<file path="config.mk">
export PLATFORM = ihp-sg13g2
export DESIGN_NAME = alu_issue_fifo
export DESIGN_NICKNAME = d
export VERILOG_FILES = /design/src/rtl/alu_issue_fifo.sv
export SDC_FILE = /design/constraint.sdc
export NUM_CORES = 1
export LEC_CHECK = 0
export BUFFER_PORTS_ARGS = -buffer_cell sg13g2_buf_1
export CORE_AREA = 35 35 220 269
export CTS_CLUSTER_DIAMETER = 100
export DETAILED_ROUTE_END_ITERATION = 12
export DIE_AREA = 0 0 255 304
export PLACE_DENSITY = 0.77
export SYNTH_ARGS = -nofsm -noshare
export SYNTH_HDL_FRONTEND = slang
export SYNTH_SLANG_ARGS = --single-unit
</file>
<file path="constraint.sdc">
create_clock -name clk -period 3.1 [get_ports clk]
set_input_delay 0.465 -clock clk [delete_from_list [all_inputs] [get_ports clk]]
set_output_delay 0.465 -clock clk [all_outputs]
set_load 0.005 [all_outputs]
</file>
<file path="src/rtl/alu_issue_fifo.sv">
// rtl/alu_issue_fifo.sv - operand/opcode issue FIFO feeding the ALU stage (optional feature: ALU_ISSUE_OPFILTER_EN)
module alu_issue_fifo #(
    parameter int DEPTH = 4,
    parameter int WIDTH = 32,
    localparam int CW = $clog2(DEPTH + 1),
    localparam int PW = (DEPTH > 1) ? $clog2(DEPTH) : 1
) (
    input  logic             clk,
    input  logic             rst_n,
    input  logic             in_valid,
    output logic             in_ready,
    input  logic [WIDTH-1:0] in_a,
    input  logic [WIDTH-1:0] in_b,
    input  logic [2:0]       in_opcode,
    output logic             out_valid,
    input  logic             out_ready,
    output logic [WIDTH-1:0] out_a,
    output logic [WIDTH-1:0] out_b,
    output logic [2:0]       out_opcode,
    output logic             out_en,
    output logic [CW-1:0]    count
`ifdef ALU_ISSUE_OPFILTER_EN
    ,
    output logic [7:0]       drop_count
`endif
);

    // Only LE (3'b001) is legal when the opcode filter is built in
    localparam logic [2:0] OP_LE = 3'b001;

    logic [WIDTH-1:0] mem_a_q  [DEPTH];
    logic [WIDTH-1:0] mem_b_q  [DEPTH];
    logic [2:0]       mem_op_q [DEPTH];

    logic [PW-1:0] wr_ptr_q, wr_ptr_d;
    logic [PW-1:0] rd_ptr_q, rd_ptr_d;
    logic [CW-1:0] count_q, count_d;

    logic accept;
    logic push;
    logic pop;

`ifdef ALU_ISSUE_OPFILTER_EN
    logic       drop;
    logic [7:0] drop_q, drop_d;
`endif

    // Handshake status comes from registered occupancy only, so in_ready never depends on out_ready
    assign in_ready  = (count_q < CW'(DEPTH));
    assign out_valid = (count_q != '0);
    assign out_en    = out_valid;
    assign count     = count_q;

    // Head entry drives the ALU; outputs are forced to zero when nothing is queued
    assign out_a      = out_valid ? mem_a_q[rd_ptr_q]  : '0;
    assign out_b      = out_valid ? mem_b_q[rd_ptr_q]  : '0;
    assign out_opcode = out_valid ? mem_op_q[rd_ptr_q] : '0;

`ifdef ALU_ISSUE_OPFILTER_EN
    assign drop_count = drop_q;
`endif

    // Next-state: push/pop decode, pointer advance with wrap, occupancy update
    always_comb begin
        accept   = in_valid && in_ready;
        push     = accept;
`ifdef ALU_ISSUE_OPFILTER_EN
        push     = accept && (in_opcode == OP_LE);
        drop     = accept && (in_opcode != OP_LE);
        drop_d   = drop_q;
        if (drop && (drop_q != 8'hFF)) begin
            drop_d = drop_q + 8'd1;
        end
`endif
        pop      = out_valid && out_ready;
        wr_ptr_d = wr_ptr_q;
        rd_ptr_d = rd_ptr_q;
        count_d  = count_q;
        if (push) begin
            wr_ptr_d = (wr_ptr_q == PW'(DEPTH - 1)) ? '0 : wr_ptr_q + 1'b1;
        end
        if (pop) begin
            rd_ptr_d = (rd_ptr_q == PW'(DEPTH - 1)) ? '0 : rd_ptr_q + 1'b1;
        end
        case ({push, pop})
            2'b10:   count_d = count_q + 1'b1;
            2'b01:   count_d = count_q - 1'b1;
            default: count_d = count_q;
        endcase
    end

    // Control state; reset discards all entries by clearing pointers and occupancy
    always_ff @(posedge clk or negedge rst_n) begin
        if (!rst_n) begin
            wr_ptr_q <= '0;
            rd_ptr_q <= '0;
            count_q  <= '0;
        end else begin
            wr_ptr_q <= wr_ptr_d;
            rd_ptr_q <= rd_ptr_d;
            count_q  <= count_d;
        end
    end

`ifdef ALU_ISSUE_OPFILTER_EN
    // Saturating count of accepted-but-discarded illegal opcodes
    always_ff @(posedge clk or negedge rst_n) begin
        if (!rst_n) begin
            drop_q <= '0;
        end else begin
            drop_q <= drop_d;
        end
    end
`endif

    // Entry storage is not reset; stale contents are unreachable once pointers clear
    always_ff @(posedge clk) begin
        if (push) begin
            mem_a_q[wr_ptr_q]  <= in_a;
            mem_b_q[wr_ptr_q]  <= in_b;
            mem_op_q[wr_ptr_q] <= in_opcode;
        end
    end

endmodule
</file>
-- Yosys cells after proc, flatten, opt, wreduce, memory -nomap -nowiden
Memory sizes are Yosys's and may differ from the RTL's.
Cells that the tools add are included.
- add/sub/neg operators: 4
- multipliers: 0
- div/mod/pow operators: 0
- $lt $le $gt $ge: 1
- eq/ne operators: 4
- shifts and indexed selects: 0
- muxes and demuxes: 8
- bitwise gates (word level): 0
- reduce and logical (&&, ||, !) cells: 4
- operator list (operator ; count):
    $mux W32 ; 2
    $eq A2 B2 Y1 const B ; 3
    $pmux W3 S2 ; 1
    $add A2 B1 Y2 const B ; 2
    $mux W2 ; 2
    $add A3 B1 Y3 const B ; 1
    $lt A3 B3 Y1 const B ; 1
    $mux W3 ; 1
    $reduce_bool A3 Y1 ; 1
    $sub A3 B1 Y3 const B ; 1
    $eq A2 B1 Y1 const B ; 1
    $logic_and A1 B1 Y1 ; 2
    $mux W1 ; 2
    $reduce_bool A2 Y1 ; 1
- register bits after elaboration: 7
- latch bits: 0
- memory bits (writable): 268
- bits in read-only memories: 0
- input port bits: 71
- output and inout port bits: 73
- logic and storage cells: 27
- memories kept: 3
- memory list (name ; words ; bits a word ; read ports ; clocked after memory_dff ; wr ports ; line ; text):
    mem_a_q ; 4 ; 32 ; 1 ; 0 ; 1 ; 31 ; logic [WIDTH-1:0] mem_a_q [DEPTH];
    mem_b_q ; 4 ; 32 ; 1 ; 0 ; 1 ; 32 ; logic [WIDTH-1:0] mem_b_q [DEPTH];
    mem_op_q ; 4 ; 3 ; 1 ; 0 ; 1 ; 33 ; logic [2:0] mem_op_q [DEPTH];

-- Depth between registers and ports, before layout
Gate-level depths: netlist (run 1).
- depth in word-level cells: 4
- gate-level depth with buffers: 7
- mapped depth without buffers: 3

-- Worst setup path after synthesis (run 1)
Ideal clock, no wire load.
- path kind: flip-flop to output port
- start: register rd_ptr_q[0]
- end: output port out_b[25]
- arrival: 0.839 ns
- data required time: 2.635 ns
- slack: 1.796 ns
- stages on the path, launching flop included: 6
- path through: dfrbpq_1 buf_2 buf_8 buf_4 mux4_1 and2_1
- longest elaborated chain between the ends: 2
- ends and longest elaborated chain (item ; line ; text):
    from (decl) ; 36 ; logic [PW-1:0] rd_ptr_q, rd_ptr_d;
    from (signal assigned) ; 100 ; rd_ptr_q <= rd_ptr_d;
    $mem_v2 Z4 W32 ; n/a ;
    $mux W32 ; 56 ; assign out_b = out_valid ? mem_b_q[rd_ptr_q] : '0;
    to (decl) ; 18 ; output logic [WIDTH-1:0] out_b,
Every way passes these cells.

-- Final worst setup path (run 1)
- start: register rd_ptr_q[0]
- end: output port out_b[24]
The elaborated chain is that of the path after synthesis.

==> impl_metrics.json, run 1 <==
{
  "status": "finished, final reports clean",
  "p_total_mw": 15.0,
  "layout.cells.non_filler": 1251,
  "dp_cells": 1201,
  "ios": 144,
  "fmax_mhz": 450,
  "vias_per_cell": 5.59,
  "cp_top_family": "buffers and inverters",
  "required_ps": 2630,
  "period_needed_ps": 2220,
  "critPathMaxFanout": 8,
  "grt_remaining_overflow": 0,
  "cts_made_buffers": 44,
  "first_global_vias": 7977,
  "pre_cts_slack_ps": 1070,
  "critPathLaunchType": "flop",
  "wl_per_cell_um": 32.1,
  "slowest_stage": "buf_1",
  "drv_slew": 0,
  "clkPwrFrac": 0.211,
  "switching_share": 0.209,
  "synth_warnings": 1,
  "core_area_um2": 42600,
  "internal_power_mw": 11.9,
  "ys_seq_elements": 275,
  "drc": 0,
  "arrival_ps": 1760,
  "h-tree-depth": 3,
  "drv_fanout": 0,
  "syn-mean-instance-area_um2": 29.9,
  "clock_path_buffers": 3,
  "path_buf_inv": 3,
  "grt_setup_unrepaired": "no",
  "leakage_nw": 1140,
  "start_util": 0.543,
  "grt_usage": 0.0670,
  "fin_crit_sh": 0.717,
  "cts_tree": "done",
  "final_cell_mix": "dfrbpq_1 (275), mux2_1 (268), tiehi (268)",
  "clk_latency_ps": 300,
  "antenna_found_initial": 0,
  "hold_viol": 0,
  "via_count": 6991,
  "io_buffer_count": 143,
  "setup_slack_ps": 878,
  "routed_wl_um": 40100,
  "worstMarginPinSlew_ps": 439,
  "cts_hold_buf": 0,
  "grt_pass1_wl_um": 60200,
  "clock-root-buffer": "buf_8",
  "die-height_um": 304,
  "power.density_nw_per_um2": 546,
  "max_stage_delay_ps": 390,
  "hp-class": "reg2reg",
  "setup-tns-final_ps": 0,
  "clk_pin_slew_ps": 20,
  "drt_pass1_iterations": 4,
  "maxCapViolations": 0,
  "hpwl_um": 31500,
  "slew_headroom": 0.825,
  "finish.utilization": 0.646,
  "nWellTaps": 0,
  "syn2layout_area_growth_pct": 18.8,
  "ys_seq_area_frac": 0.582,
  "syn_area_um2": 23200,
  "cts.repair.resized": 0,
  "dieArea_um2": 77500,
  "fin_skew_ps": 8.26,
  "final-setup-viol-count": 0,
  "grt_max_degree": 9,
  "first_iter_violations": 326,
  "combPwrFrac": 0.271,
  "cp-end-kind": "primary output",
  "drtAntennaViolNets": 0,
  "rows": 61,
  "path_common_cell": "buf_1",
  "diodes": 0,
  "path_cells": "buf_1 > buf_1 > mux4_1 > and2_1 > buf_1",
  "layout.nets": 1318,
  "cts_setup_buffers": 0,
  "path_class": "reg2out",
  "place_congestion": 0.515,
  "drive_above_1_share": 0.0480,
  "die_x_um": 255,
  "p_sw_mw": 3.14,
  "p_seq_frac": 0.518,
  "layout_commonest_cell": "dfrbpq_1",
  "ys_types": 29,
  "ir_drop_v": 0.00397,
  "cts_sinks": 275,
  "syn_inst": 774
}
layer usage:
layer	global-route usage	part of all wire	routed length (um)
Metal5	0	0	0
Metal4	0.000599	0.0082	331
Metal3	0.106	0.43	17400
Metal2	0.167	0.56	22400
power groups by stage:
stage	combinational, mW	clock, mW	sequential [mW]
6_report	4.07	3.17	7.79
4_1_cts	4.20	3.20	7.81
3_5_place_dp	4.17	0	7.85
5_1_grt	4.45	3.32	7.93
3_3_place_gp	4.09	0	7.79
2_1_floorplan	3.20	0	7.57
logic make-up (layout without fill, tap and decap cells):
family          Yosys count  count (layout)  share of synthesized area
xor+xnor                  5               5                    0.00313
flops                   275             275                      0.582
buf+inv                  64             274                     0.0556
compound gates            6               6                    0.00290
other cells               1             268                   0.000313
mux                     335             335                      0.320
simple gates             88              88                     0.0360
synthesized netlist by cell type (all sizes together):
| cell | count | area share |
|---|---|---|
| dfrbpq | 275 | 0.58 |
| mux2 | 268 | 0.21 |
| and2 | 68 | 0.027 |
| mux4 | 67 | 0.11 |
| buf | 61 | 0.055 |
| xnor2 | 5 | 0.0031 |
| nor2b | 4 | 0.0016 |
| inv | 3 | 0.00071 |
| nand3b | 3 | 0.0016 |
| nor2 | 3 | 0.0013 |
| a22oi | 2 | 0.00094 |
| nand2b | 2 | 0.0010 |
| nand3 | 2 | 0.00078 |
| nor3 | 2 | 0.0014 |
| a21o | 1 | 0.00055 |
| a21oi | 1 | 0.00039 |
| a221oi | 1 | 0.00063 |
| nand2 | 1 | 0.00031 |
| nand4 | 1 | 0.00047 |
| o21ai | 1 | 0.00039 |
| or2 | 1 | 0.00039 |
| or3 | 1 | 0.00055 |
| tiehi | 1 | 0.00031 |
state kept, by name, summed over array words and instances, names as in the netlist:
register / count
rd_ptr_q: 2
mem_op_q: 12
count: 3
mem_a_q: 128
wr_ptr_q: 2
mem_b_q: 128
per-stage QoR:
stage               hold WS, ps  instance area, um2
finish                      314               27500
global route                322               27500
CTS                         318               27500
detailed placement          309               25400
global placement            308               25400
floorplan                   298               25100
path summary, 6_finish.rpt:
kind | start | to | slack [ps] | depth (start not counted)
worst max-delay path | rd_ptr_q[0]$_DFFE_PN0P_ | out_b[24] | 880 | 5
worst min-delay path | mem_b_q[2][4]$_DFFE_PP_ | mem_b_q[2][4]$_DFFE_PP_ | 310 | 1
worst max register to register | count[2]$_DFFE_PN0P_ | mem_b_q[2][0]$_DFFE_PP_ | 1410 | 5
worst min register to register | mem_b_q[2][4]$_DFFE_PP_ | mem_b_q[2][4]$_DFFE_PP_ | 310 | 1
max in group asynchronous | rst_n | rd_ptr_q[0]$_DFFE_PN0P_ | 2590 | 1
min in group asynchronous | rst_n | count[2]$_DFFE_PN0P_ | 490 | 1
layout make-up:
| type | count | area (um2) |
|---|---|---|
| clock buffers | 50 | 2070 |
| fillers | 1920 | 15100 |
| inverters | 3 | 16.3 |
| multi-input cells | 434 | 8390 |
| flip-flops and latches | 275 | 13500 |
| tie cells | 268 | 1950 |
| repair buffers | 221 | 1620 |
(Power assumes the default switching activity.)
==> inputs of run 2 (changes only) <==
--- a/config.mk
+++ b/config.mk
@@ -6,11 +6,11 @@
 export NUM_CORES = 1
 export LEC_CHECK = 0
 export BUFFER_PORTS_ARGS = -buffer_cell sg13g2_buf_1
-export CORE_AREA = 35 35 220 269
+export CORE_AREA = 35 35 223 273
 export CTS_CLUSTER_DIAMETER = 100
 export DETAILED_ROUTE_END_ITERATION = 12
-export DIE_AREA = 0 0 255 304
-export PLACE_DENSITY = 0.77
+export DIE_AREA = 0 0 258 308
+export PLACE_DENSITY = 0.78
 export SYNTH_ARGS = -nofsm -noshare
 export SYNTH_HDL_FRONTEND = slang
 export SYNTH_SLANG_ARGS = --single-unit
==> constraint.sdc (replaced) <==
create_clock -name clk -period 1.8 [get_ports clk]
set_input_delay 0.27 -clock clk [delete_from_list [all_inputs] [get_ports clk]]
set_output_delay 0.27 -clock clk [all_outputs]
set_load 0.005 [all_outputs]
==> run 2 against run 1 <==
Compared with the run above:
- via count fell by 0.17%
- power increased by 72%
- die area grew 2.5%
- utilization fell by 1.5 points
- cell area is 0.82% higher
- worst hold slack worse by 110 ps
- register-to-register slack worse by 940 ps
- clock power increased by 72%
- largest cell class unchanged
- highest routed layer unchanged
==> impl_metrics.json, run 2 (synthesized netlist as in run 1, its figures left out) <==
{
  "drc": 0,
  "combPwrFrac": 0.272,
  "hpwl_um": 30800,
  "critPathLaunchType": "flop",
  "power.density_nw_per_um2": 935,
  "fin_crit_sh": 0.901,
  "ios": 144,
  "cts_made_buffers": 44,
  "start_util": 0.526,
  "io_buffer_count": 143,
  "antenna_found_initial": 0,
  "top_regs": "mem_a_q x128, mem_b_q x128, mem_op_q x12",
  "place_congestion": 0.516,
  "nWellTaps": 0,
  "rows": 62,
  "max_stage_delay_ps": 320,
  "die-height_um": 308,
  "slew_headroom": 0.881,
  "internal_power_mw": 20.6,
  "grt_pass1_wl_um": 58900,
  "hold_viol": 0,
  "drt_pass1_iterations": 4,
  "clk_pin_slew_ps": 30,
  "cts_hold_buf": 0,
  "path_class": "reg2out",
  "wl_per_cell_um": 31.3,
  "leakage_nw": 1230,
  "postLayoutCellArea_um2": 27700,
  "path_common_cell": "buf_1",
  "cts_sinks": 275,
  "core_area_um2": 44000,
  "diodes": 0,
  "clk_latency_ps": 300,
  "grt_max_degree": 9,
  "switching_share": 0.206,
  "clkPwrFrac": 0.210,
  "layout_commonest_cell": "dfrbpq_1",
  "dieArea_um2": 79500,
  "die_x_um": 258,
  "maxCapViolations": 0,
  "hp-class": "in2reg",
  "drv_fanout": 0,
  "fin_skew_ps": 7.34,
  "fmax_mhz": 616,
  "worstMarginPinSlew_ps": 299,
  "cts_tree": "done",
  "dpl_cell_area_um2": 25700,
  "critPathMaxFanout": 8,
  "final_cell_mix": "dfrbpq_1 (274), mux2_1 (268), tiehi (268)",
  "period_needed_ps": 1620,
  "status": "finished, final reports clean",
  "layout.nets": 1331,
  "first_iter_violations": 242,
  "p_sw_mw": 5.35,
  "p_seq_frac": 0.518,
  "via_count": 6979,
  "grt_setup_unrepaired": "no",
  "final-setup-viol-count": 0,
  "path_cells": "buf_1 > mux4_1 > and2_1 > buf_1",
  "slowest_stage": "mux4_1",
  "setup-tns-final_ps": 0,
  "syn2layout_area_growth_pct": 19.8,
  "arrival_ps": 1350,
  "h-tree-depth": 3,
  "cp-end-kind": "primary output",
  "clock_path_buffers": 3,
  "first_global_vias": 7928,
  "path_buf_inv": 2,
  "grt_usage": 0.0647,
  "clock-root-buffer": "buf_8",
  "cp_top_family": "buffers and inverters",
  "grt_remaining_overflow": 0,
  "routed_wl_um": 39600,
  "ir_drop_v": 0.0123,
  "required_ps": 1530,
  "drive_above_1_share": 0.0688,
  "vias_per_cell": 5.52,
  "p_total_mw": 25.9,
  "drv_slew": 0,
  "drtAntennaViolNets": 0
}
run 2: worst paths after layout:
check	depth (start not counted)	slack, ps	end	startpoint
min in group asynchronous	1	320	count[2]$_DFFE_PN0P_	rst_n
setup reg to reg	5	470	mem_a_q[2][9]$_DFFE_PP_	count[2]$_DFFE_PN0P_
setup / recovery	4	180	out_a[26]	rd_ptr_q[0]$_DFFE_PN0P_
hold reg to reg	1	310	mem_a_q[3][12]$_DFFE_PP_	mem_a_q[3][12]$_DFFE_PP_
hold / removal	2	200	mem_b_q[3][28]$_DFFE_PP_	in_b[28]
max in group asynchronous	1	1460	wr_ptr_q[0]$_DFFE_PN0P_	rst_n
run 2: stage by stage:
step	util	hold WS (ps)	worst slack, ps	std cells
5_1_grt	0.631	165	6.20	1264
6_report	0.631	200	177	1264
2_1_floorplan	-	298	691	1041
3_3_place_gp	0.583	308	340	1214
3_5_place_dp	0.583	309	308	1214
4_1_cts	0.631	173	35.3	1264
run 2: cell type report:
type / count / area [um2]
tie cells: 268 / 1950
flip-flops and latches: 275 / 13500
inverters: 3 / 16.3
fillers: 2000 / 16200
multi-input cells: 434 / 8390
repair buffers: 234 / 1840
clock buffers: 50 / 2070
run 2: power by group through the flow:
stage	Clock, mW	Sequential [mW]	Combinational [mW]
2_1_floorplan	0	13.0	5.51
3_3_place_gp	0	13.4	7.12
3_5_place_dp	0	13.5	7.20
4_1_cts	5.51	13.5	7.26
5_1_grt	5.71	13.7	7.71
6_report	5.44	13.4	7.05
run 2: per-layer routing:
metal   track usage  routed length [um]  share of wire  vias up
Metal1            -                   -              -     3837
Metal4            0                 395          0.010        0
Metal2        0.159               21600           0.55     3100
Metal3        0.105               17600           0.44       42
Metal5            0                   0              0        -
run 2: worst register-to-register path, delay by kind of cell, from the launching register on:
family | cells | stage delay, ps
multiplexers | 1 | 220
AND/OR/NAND/NOR | 2 | 290
flip-flops | 1 | 230
buffers and inverters | 2 | 460
run 2: repair_timing:
action                                 CTS  global route
resized for setup                        0             2
endpoints found under the hold margin    0             0
setup buffers                            0             0
setup endpoints to repair                0            16
